`src/rtl/traffic_phase_ctrl_if.sv`:
```
// Lamp/request bundle between the intersection controller and its environment.
// The controller side uses the slave modport; the request source / lamp sink uses master.
interface traffic_phase_ctrl_if #(
    parameter int NUM_PHASES = 2,
    parameter int PH_W       = $clog2(NUM_PHASES)
);
    logic [NUM_PHASES-1:0] ped_req;
    logic                  flash_req;
    logic [NUM_PHASES-1:0] red;
    logic [NUM_PHASES-1:0] yellow;
    logic [NUM_PHASES-1:0] green;
    logic [NUM_PHASES-1:0] walk;
    logic [PH_W-1:0]       phase;
    logic                  flashing;

    modport master (
        output ped_req, flash_req,
        input  red, yellow, green, walk, phase, flashing
    );

    modport slave (
        input  ped_req, flash_req,
        output red, yellow, green, walk, phase, flashing
    );
endinterface

```
`src/rtl/traffic_phase_ctrl.sv`:
```
// N-phase round-robin intersection controller with pedestrian WALK and maintenance flash.
// All lamp outputs are registered from next-state values, so they move with the state register.
module traffic_phase_ctrl #(
    parameter int CLK_FREQ      = 27_000_000,
    parameter int NUM_PHASES    = 2,
    parameter int GREEN_MS      = 10000,
    parameter int YELLOW_MS     = 3000,
    parameter int ALL_RED_MS    = 1000,
    parameter int WALK_MS       = 4000,
    parameter int FLASH_HALF_MS = 500
) (
    input  logic sys_clk,
    input  logic rst_n,
    traffic_phase_ctrl_if.slave bus
);
    localparam int CPM   = CLK_FREQ / 1000;
    localparam int PH_W  = $clog2(NUM_PHASES);
    localparam int PS_W  = (CPM > 1) ? $clog2(CPM) : 1;
    localparam int MAX_A = (GREEN_MS > YELLOW_MS) ? GREEN_MS : YELLOW_MS;
    localparam int MAX_B = (ALL_RED_MS > FLASH_HALF_MS) ? ALL_RED_MS : FLASH_HALF_MS;
    localparam int MAX_C = (MAX_A > MAX_B) ? MAX_A : MAX_B;
    localparam int MAX_MS = (MAX_C > WALK_MS) ? MAX_C : WALK_MS;
    localparam int TM_W  = $clog2(MAX_MS + 1);

    // S_INIT holds the register in reset so OFF is visible for one full cycle after release.
    typedef enum logic [2:0] {
        S_INIT, S_OFF, S_ALL_RED, S_GREEN, S_YELLOW, S_FLASH
    } state_t;

    state_t                state_q, state_d;
    logic [PS_W-1:0]       presc_q;
    logic [TM_W-1:0]       timer_q;
    logic [TM_W-1:0]       dur_m1;
    logic [PH_W-1:0]       ph_q, ph_d;
    logic [PH_W-1:0]       nxt_q, nxt_d;
    logic [NUM_PHASES-1:0] pend_q, pend_d;
    logic                  walk_on_q, walk_on_d;
    logic                  flash_on_q, flash_on_d;
    logic                  restart;
    logic                  tick;
    logic                  tm_end;

    logic [NUM_PHASES-1:0] red_q, red_d;
    logic [NUM_PHASES-1:0] yellow_q, yellow_d;
    logic [NUM_PHASES-1:0] green_q, green_d;
    logic [NUM_PHASES-1:0] walk_q, walk_d;
    logic                  flashing_q, flashing_d;
    logic [NUM_PHASES-1:0] onehot;

    assign tick = (presc_q == PS_W'(CPM - 1));

    always_comb begin
        dur_m1 = '0;
        case (state_q)
            S_ALL_RED: dur_m1 = TM_W'(ALL_RED_MS - 1);
            S_GREEN:   dur_m1 = TM_W'(GREEN_MS - 1);
            S_YELLOW:  dur_m1 = TM_W'(YELLOW_MS - 1);
            S_FLASH:   dur_m1 = TM_W'(FLASH_HALF_MS - 1);
            default:   dur_m1 = '0;
        endcase
    end

    assign tm_end = tick && (timer_q == dur_m1);

    always_comb begin
        state_d    = state_q;
        ph_d       = ph_q;
        nxt_d      = nxt_q;
        walk_on_d  = walk_on_q;
        flash_on_d = flash_on_q;
        pend_d     = pend_q | bus.ped_req;
        restart    = 1'b0;
        case (state_q)
            S_INIT: state_d = S_OFF;
            S_OFF:  state_d = S_ALL_RED;
            S_ALL_RED: begin
                if (tm_end) begin
                    if (bus.flash_req) begin
                        state_d    = S_FLASH;
                        flash_on_d = 1'b1;
                        nxt_d      = '0;
                    end else begin
                        state_d   = S_GREEN;
                        ph_d      = nxt_q;
                        nxt_d     = (nxt_q == PH_W'(NUM_PHASES - 1)) ? '0 : nxt_q + PH_W'(1);
                        walk_on_d = pend_q[nxt_q];
                        // Serving clears the latch; a press on this very edge stays pending.
                        pend_d[nxt_q] = bus.ped_req[nxt_q];
                    end
                end
            end
            S_GREEN: begin
                if (tm_end) begin
                    state_d   = S_YELLOW;
                    walk_on_d = 1'b0;
                end else if (tick && timer_q == TM_W'(WALK_MS - 1)) begin
                    walk_on_d = 1'b0;
                end
            end
            S_YELLOW: if (tm_end) state_d = S_ALL_RED;
            S_FLASH: begin
                if (tm_end) begin
                    if (!bus.flash_req) begin
                        state_d    = S_ALL_RED;
                        flash_on_d = 1'b0;
                    end else begin
                        flash_on_d = ~flash_on_q;
                        restart    = 1'b1;
                    end
                end
            end
            default: state_d = S_OFF;
        endcase
        if (state_d != state_q) restart = 1'b1;
    end

    always_comb begin
        onehot       = '0;
        onehot[ph_d] = 1'b1;
        red_d        = '0;
        yellow_d     = '0;
        green_d      = '0;
        walk_d       = '0;
        flashing_d   = 1'b0;
        case (state_d)
            S_ALL_RED: red_d = '1;
            S_GREEN: begin
                green_d = onehot;
                red_d   = ~onehot;
                if (walk_on_d) walk_d = onehot;
            end
            S_YELLOW: begin
                yellow_d = onehot;
                red_d    = ~onehot;
            end
            S_FLASH: begin
                yellow_d   = {NUM_PHASES{flash_on_d}};
                flashing_d = 1'b1;
            end
            default: ;
        endcase
    end

    always_ff @(posedge sys_clk or negedge rst_n) begin
        if (!rst_n) begin
            state_q    <= S_INIT;
            presc_q    <= '0;
            timer_q    <= '0;
            ph_q       <= '0;
            nxt_q      <= '0;
            pend_q     <= '0;
            walk_on_q  <= 1'b0;
            flash_on_q <= 1'b0;
            red_q      <= '0;
            yellow_q   <= '0;
            green_q    <= '0;
            walk_q     <= '0;
            flashing_q <= 1'b0;
        end else begin
            state_q    <= state_d;
            ph_q       <= ph_d;
            nxt_q      <= nxt_d;
            pend_q     <= pend_d;
            walk_on_q  <= walk_on_d;
            flash_on_q <= flash_on_d;
            red_q      <= red_d;
            yellow_q   <= yellow_d;
            green_q    <= green_d;
            walk_q     <= walk_d;
            flashing_q <= flashing_d;
            if (restart || tick) presc_q <= '0;
            else                 presc_q <= presc_q + PS_W'(1);
            if (restart)   timer_q <= '0;
            else if (tick) timer_q <= timer_q + TM_W'(1);
        end
    end

    assign bus.red      = red_q;
    assign bus.yellow   = yellow_q;
    assign bus.green    = green_q;
    assign bus.walk     = walk_q;
    assign bus.phase    = ph_q;
    assign bus.flashing = flashing_q;
endmodule

```
`src/flat_wrapper.sv`:
```
// flat-port wrapper written by rule: the top's interface ports become plain ports
module traffic_phase_ctrl_flat 
#(
    parameter int CLK_FREQ      = 27_000_000,
    parameter int NUM_PHASES    = 2,
    parameter int GREEN_MS      = 10000,
    parameter int YELLOW_MS     = 3000,
    parameter int ALL_RED_MS    = 1000,
    parameter int WALK_MS       = 4000,
    parameter int FLASH_HALF_MS = 500
)
  (sys_clk, rst_n, bus_ped_req, bus_flash_req, bus_red, bus_yellow, bus_green, bus_walk, bus_phase, bus_flashing);
  traffic_phase_ctrl_if #(.NUM_PHASES(NUM_PHASES)) bus_i ();
  input  logic sys_clk;
  input  logic rst_n;
  input wire logic [$bits(bus_i.ped_req)-1:0] bus_ped_req;
  input wire logic [$bits(bus_i.flash_req)-1:0] bus_flash_req;
  output wire logic [$bits(bus_i.red)-1:0] bus_red;
  output wire logic [$bits(bus_i.yellow)-1:0] bus_yellow;
  output wire logic [$bits(bus_i.green)-1:0] bus_green;
  output wire logic [$bits(bus_i.walk)-1:0] bus_walk;
  output wire logic [$bits(bus_i.phase)-1:0] bus_phase;
  output wire logic [$bits(bus_i.flashing)-1:0] bus_flashing;
  assign bus_i.ped_req = bus_ped_req;
  assign bus_i.flash_req = bus_flash_req;
  assign bus_red = bus_i.red;
  assign bus_yellow = bus_i.yellow;
  assign bus_green = bus_i.green;
  assign bus_walk = bus_i.walk;
  assign bus_phase = bus_i.phase;
  assign bus_flashing = bus_i.flashing;
  traffic_phase_ctrl #(.CLK_FREQ(CLK_FREQ), .NUM_PHASES(NUM_PHASES), .GREEN_MS(GREEN_MS), .YELLOW_MS(YELLOW_MS), .ALL_RED_MS(ALL_RED_MS), .WALK_MS(WALK_MS), .FLASH_HALF_MS(FLASH_HALF_MS)) u_core (.sys_clk(sys_clk), .rst_n(rst_n), .bus(bus_i));
endmodule
```
`config.mk`:
```
export PLATFORM = asap7
export DESIGN_NAME = traffic_phase_ctrl_flat
export DESIGN_NICKNAME = d
export VERILOG_FILES = /design/src/rtl/traffic_phase_ctrl_if.sv /design/src/rtl/traffic_phase_ctrl.sv /design/src/flat_wrapper.sv
export SDC_FILE = /design/constraint.sdc
export NUM_CORES = 1
export LEC_CHECK = 0
export BUFFER_PORTS_ARGS = -buffer_cell BUFx2_ASAP7_75t_R
export CORE_UTILIZATION = 31
export CORNER = WC
export CTS_BUF_LIST = BUFx8_ASAP7_75t_R BUFx16f_ASAP7_75t_R
export DETAILED_ROUTE_END_ITERATION = 8
export GPL_TIMING_DRIVEN = 0
export MAX_ROUTING_LAYER = M5
export PLACE_DENSITY_LB_ADDON = 0.05
export SYNTH_ARGS = -nofsm -noshare
export SYNTH_HDL_FRONTEND = slang
export SYNTH_SLANG_ARGS = --single-unit
```
`constraint.sdc`:
```
# times in ps, capacitances in fF
create_clock -name sys_clk -period 740 [get_ports sys_clk]
set_clock_uncertainty 20 [all_clocks]
set_input_delay 74 -clock sys_clk [delete_from_list [all_inputs] [get_ports sys_clk]]
set_output_delay 74 -clock sys_clk [all_outputs]
set_load 0.5 [all_outputs]
```
==> impl_metrics.tcl, run 1 <==
set metrics [dict create \
    status "finished clean" \
    synth_area_leaders "DFFASRHQNx1 (48%), AND3x1 (8.3%), OAI21x1 (4.4%)" \
    grt_setup_unrepaired "no" \
    stdcell_area_sq_um 44.1 \
    start_kind "flop" \
    ys_ff_latch 47 \
    p_per_area_nw_per_um2 1910 \
    htreeDepth 2 \
    tightest_slew_ps 105 \
    fp.dieArea_sq_um 167 \
    grt_overflow 0 \
    rows 40 \
    setup_violations 0 \
    worst_path_most_repeated_cell "OR4x1" \
    end_kind "flop" \
    irDropWorstVdd_uv 1010 \
    leakagePower_uw 0.503 \
    synth_cell_types 34 \
    path_cells "OR3x1 > OR4x1 > OR4x2 > OR5x2 > OR3x2 > OR4x1 > OR2x2 > AOI21x1" \
    r2r_cells 8 \
    clk-insertion-delay-late_ps 70 \
    grt_max_degree 21 \
    vias 2488 \
    drv_cap 0 \
    coreArea_sq_um 117 \
    relSlewSlack 0.672 \
    hpwl_um 517 \
    layout_min_cycle_time_ps 717 \
    totalNegativeSetupSlack_ps 0 \
    num_antenna_cells 0 \
    hold_viol 0 \
    cts_inserted_buffers 5 \
    synth_top_area_share 0.483 \
    fmax_mhz 1390 \
    ys_warn_count 1 \
    layout_common_cells "DFFASRHQNx1 (47), TIEHIx1 (47), AND3x1 (35)" \
    clock_sinks 47 \
    drt-wirelength-per-cell_um 1.73 \
    grt_usage 0.0704 \
    via_per_inst 6.17 \
    grt_pass1_wl_mm 1.16 \
    clk_pin_slew_ps 26 \
    netlist.top_cell.by_area "DFFASRHQNx1" \
    drive_gt1_frac 0.254 \
    dr.pass1.iters 3 \
    syn_inst 252 \
    syn_area_sq_um 36.9 \
    cts_tree "built" \
    grt_pass1_vias 2328 \
    syn2layout_area_growth_pct 19.5 \
    post_dp_cell_area_sq_um 42.8 \
    cts_setup_buffers 0 \
    drt-initial-drc-count 43 \
    fin_crit_sh 0.969 \
    required_ps 760 \
    drtAntennaViolNets 0 \
    worst_path_largest_cell_delay_ps 118 \
    worstPathArrival_ps 737 \
    hold_path.class "in2async" \
    wirelength_um 697 \
    clockBufferDepth 2 \
    syn_area_per_cell_sq_um 0.146 \
    start_util 0.315 \
    critPathKind "reg2reg" \
    dieWidth_um 12.9 \
    cts_root_buffer "BUFx8" \
    fill_cells 594 \
    nNetsFinal 327 \
    fp.dieH_um 12.9 \
    cp_max_fo 8 \
    drc 0 \
    seq_area_frac_synth 0.483 \
    cpMaxStageDelayCell "DFFASRHQNx1" \
    port_buffers 14 \
    place_congestion 0.544 \
    ios 15 \
    slew_violations 0 \
]
sequential cells by signal, indices dropped and copies added (netlist names):
| signal | flops |
|---|---|
| u_core.pend_q | 2 |
| u_core.walk_on_q | 1 |
| u_core.nxt_q | 1 |
| u_core.timer_q | 14 |
| u_core.bus.yellow | 2 |
| u_core.flash_on_q | 1 |
| u_core.bus.green | 2 |
| u_core.state_q | 3 |
| u_core.bus.phase | 1 |
| u_core.presc_q | 15 |
| u_core.bus.red | 2 |
| u_core.bus.flashing | 1 |
| u_core.bus.walk | 2 |
worst max-delay path, delay by kind of cell, from the launching register on:
kind / cells / cell delay [ps]
AOI/OAI and AO/OA: 1 / 19
and+or+nand+nor: 7 / 528
DFF: 1 / 118
repair_timing:
action,4_1_cts,5_1_grt
hold buffers,1,0
gates resized for setup,0,0
hold endpoints to repair,8,0
worst paths after layout:
check,slack (ps),to,start
worst min register to register,68,u_core.flash_on_q$_DFF_PN0_,u_core.flash_on_q$_DFF_PN0_
min in group sys_clk,9,u_core.pend_q[1]$_DFF_PN0_,bus_ped_req[1]
worst min-delay path,9,u_core.pend_q[1]$_DFF_PN0_,rst_n
max in group asynchronous,608,u_core.timer_q[12]$_DFFE_PN0P_,rst_n
worst max-delay path,23,u_core.timer_q[11]$_DFFE_PN0P_,u_core.presc_q[0]$_DFF_PN0_
worst max register to register,23,u_core.timer_q[11]$_DFFE_PN0P_,u_core.presc_q[0]$_DFF_PN0_
cell families after synthesis:
kind of cell             after synthesis  share of synthesized area
flip-flops                            47                      0.483
other                                  1                    0.00119
AO/OA/AOI/OAI                         40                      0.119
AND/OR/NAND/NOR                      109                      0.279
buffers and inverters                 42                     0.0625
adder cells (fa/ha/maj)                2                    0.00712
XOR/XNOR                              11                     0.0478
report_power, final:
group,switching [uW],internal (uW),total (uW)
logic,2.90,0.943,4.22
registers,0.00000000000000357,36.2,36.3
clock network,20.9,22.8,43.7
synth_stat cells:
master,number
AND4x1,6
AND2x2,9
BUFx2,10
AO32x1,2
OA21x2,2
INVx2,3
AND3x2,1
OAI21x1,14
INVx1,26
OR5x2,1
OR4x1,3
NAND3x1,1
AO21x1,12
AO221x1,1
AOI21x1,3
AND5x1,5
MAJx2,2
NOR3x1,2
OR3x2,1
OR3x1,17
DFFASRHQNx1,47
TIEHIx1,1
AND3x1,35
NOR2x1,3
NAND2x1,13
OR2x2,6
OA211x2,3
BUFx3,3
XOR2x2,8
OR5x1,3
OAI22x1,1
OR4x2,3
OA22x2,2
XNOR2x2,3
cell type report:
| type | count | area, sq um | share of cell area |
|---|---|---|---|
| Clock inverter | 2 | 0.190 | 0.00430 |
| Multi-Input combinational cell | 162 | 16.7 | 0.379 |
| Timing Repair Buffer | 17 | 1.62 | 0.0367 |
| Sequential cell | 47 | 17.8 | 0.404 |
| Inverter | 29 | 1.31 | 0.0298 |
| Buffer | 13 | 0.991 | 0.0225 |
| Tie cell | 47 | 2.06 | 0.0466 |
| Tap cell | 80 | 2.33 | 0.0529 |
| Clock buffer | 6 | 1.05 | 0.0238 |
layer usage:
metal,routed length (um),vias up,track usage
M6,0,0,-
M1,-,967,-
M7,0,-,-
M5,16,0,0.0144
M2,303,1441,0.122
M4,24,19,0.0142
M3,352,61,0.112
metrics by stage:
stage | utilization | hold WS, ps | cells | power (uW) | setup slack (ps)
after floorplan | - | 25.8 | 298 | 39.1 | 60.0
after global placement | 0.360 | 68.3 | 392 | 40.7 | 17.9
after detailed placement | 0.365 | 68.1 | 394 | 41.4 | 19.8
after CTS | 0.376 | 8.16 | 403 | 85.3 | 19.8
after global routing | 0.376 | 7.12 | 403 | 87.5 | 4.98
final | 0.376 | 9.25 | 403 | 84.2 | 23.1
Note: power is estimated with default switching activity, not from simulation.
==> run 2: changes to the inputs <==
==> constraint.sdc (replaced) <==
# times in ps, capacitances in fF
create_clock -name sys_clk -period 660 [get_ports sys_clk]
set_clock_uncertainty 20 [all_clocks]
set_input_delay 33 -clock sys_clk [delete_from_list [all_inputs] [get_ports sys_clk]]
set_output_delay 33 -clock sys_clk [all_outputs]
set_load 0.5 [all_outputs]
==> impl_metrics.tcl, run 2 (same netlist as run 1, synthesis figures left out) <==
set metrics [dict create \
    fmax_mhz 1540 \
    worstReg2RegStart "u_core.state_q[1]$_DFF_PN0_" \
    hold_viol 0 \
    grt_pass1_vias 2401 \
    drt-wirelength-per-cell_um 1.70 \
    fin_crit_sh 0.981 \
    placedCellCount 394 \
    clockBufferDepth 2 \
    fin_cells 428 \
    grt_pass1_wl_mm 1.16 \
    leakagePower_uw 0.549 \
    clk-insertion-delay-late_ps 71 \
    layout_min_cycle_time_ps 647 \
    drtAntennaViolNets 0 \
    fp.dieH_um 12.9 \
    drive_gt1_frac 0.319 \
    p_total_uw 91.0 \
    tightest_slew_ps 101 \
    hold_path.class "in2reg" \
    setup_violations 0 \
    vias 2568 \
    grt_setup_unrepaired "yes" \
    irDropWorstVdd_uv 930 \
    top_regs "u_core.presc_q (15), u_core.timer_q (14), u_core.state_q (3)" \
    worstHoldStart "bus_flash_req" \
    cts_root_buffer "BUFx8" \
    hpwl_um 522 \
    fp.dieArea_sq_um 167 \
    multiInputGateArea_sq_um 16.9 \
    ff_latch_area_sq_um 17.8 \
    cp_max_fo 10 \
    critPathKind "reg2reg" \
    rows 40 \
    nNetsFinal 352 \
    layout_common_cells "DFFASRHQNx1 (47), TIEHIx1 (47), BUFx2 (45)" \
    top_register "u_core.presc_q" \
    status "finished clean" \
    largest_reg_flops 15 \
    dr.pass1.iters 2 \
    dieWidth_um 12.9 \
    wirelength_um 727 \
    p_per_area_nw_per_um2 1970 \
    slew_violations 0 \
    required_ps 686 \
    drt-initial-drc-count 73 \
    clock_sinks 47 \
    start_kind "flop" \
    grt_usage 0.0711 \
    grt_max_degree 21 \
    end_kind "flop" \
    worstPathArrival_ps 673 \
    drc 0 \
    coreArea_sq_um 117 \
    grt_overflow 0 \
    htreeDepth 2 \
    crit_path_start "u_core.state_q[1]$_DFF_PN0_" \
    cts_inserted_buffers 5 \
    start_util 0.315 \
    syn2layout_area_growth_pct 25.1 \
    drv_cap 0 \
    clk_pin_slew_ps 29 \
    place_congestion 0.537 \
    ios 15 \
    num_antenna_cells 0 \
    relSlewSlack 0.684 \
    port_buffers 14 \
    fill_cells 630 \
    via_per_inst 6.00 \
    cts_tree "built" \
]
## run 2: final cells by class
cell class,instances,share of cell area
well taps,80,0.0506
clock inverters,3,0.00506
flip-flops and latches,47,0.386
clock buffers,5,0.0190
multi-input cells,162,0.366
inverters,29,0.0297
repair buffers,42,0.0752
tie cells,47,0.0445
plain buffers,13,0.0237
## run 2: timing repair
item / 4_1_cts / 5_1_grt
endpoints found under the hold margin: 12 / 0
setup endpoints to repair: 13 / 11
hold buffers: 8 / 0
cloned: 0 / 0
resized for setup: 5 / 7
pin swaps: 2 / 7
setup buffers: 6 / 12
## run 2: worst max-delay path, cell delays in order, from the launching register on
cell,delay (ps)
DFFASRHQNx1,90
BUFx3,48
XOR2x2,49
BUFx3,41
AO21x1,34
OA211x2,53
OA22x2,46
NAND3x1,39
BUFx6f,40
AND3x1,43
NOR3x1,33
INVx2,34
AND4x1,50
## run 2: where the power goes
| part | switching [uW] | internal (uW) |
|---|---|---|
| logic | 3.38 | 1.46 |
| registers | 0.00000000000000380 | 40.6 |
| clock network | 23.3 | 21.8 |
| total | 26.7 | 63.8 |
## run 2: per-layer routing
layer / wire length (um) / share of wire / track usage / vias up
M2: 324 / 0.45 / 0.128 / 1487
M1: - / - / - / 1016
M4: 20 / 0.028 / 0.0132 / 17
M7: 0 / 0 / - / -
M5: 16 / 0.022 / 0.0137 / 0
M6: 0 / 0 / - / 0
M3: 365 / 0.50 / 0.111 / 48
## run 2: per-stage QoR
| step | hold WS [ps] | instance area (sq um) | TNS (ps) | setup WS [ps] | util |
|---|---|---|---|---|---|
| 6_report | 13.7 | 46.1 | 0 | 12.6 | 0.394 |
| 4_1_cts | 14.9 | 45.0 | -3.04 | -1.97 | 0.384 |
| 5_1_grt | 16.4 | 46.1 | -14.5 | -6.92 | 0.394 |
| 2_1_floorplan | -15.2 | 38.9 | -21.0 | -10.6 | - |
| 3_3_place_gp | 45.5 | 42.2 | -323 | -50.7 | 0.360 |
| 3_5_place_dp | 30.3 | 42.8 | -330 | -49.8 | 0.365 |
## run 2: worst paths after layout
| kind | to | cells past startpoint | slack [ps] |
|---|---|---|---|
| max reg2reg | u_core.bus.walk[1]$_DFF_PN0_ | 12 | 13 |
| max | u_core.bus.walk[1]$_DFF_PN0_ | 12 | 13 |
| min in group asynchronous | u_core.bus.yellow[0]$_DFF_PN0_ | 4 | 16 |
| min reg2reg | u_core.flash_on_q$_DFF_PN0_ | 1 | 68 |
| max in group asynchronous | u_core.presc_q[11]$_DFF_PN0_ | 4 | 562 |
| min | u_core.flash_on_q$_DFF_PN0_ | 4 | 14 |
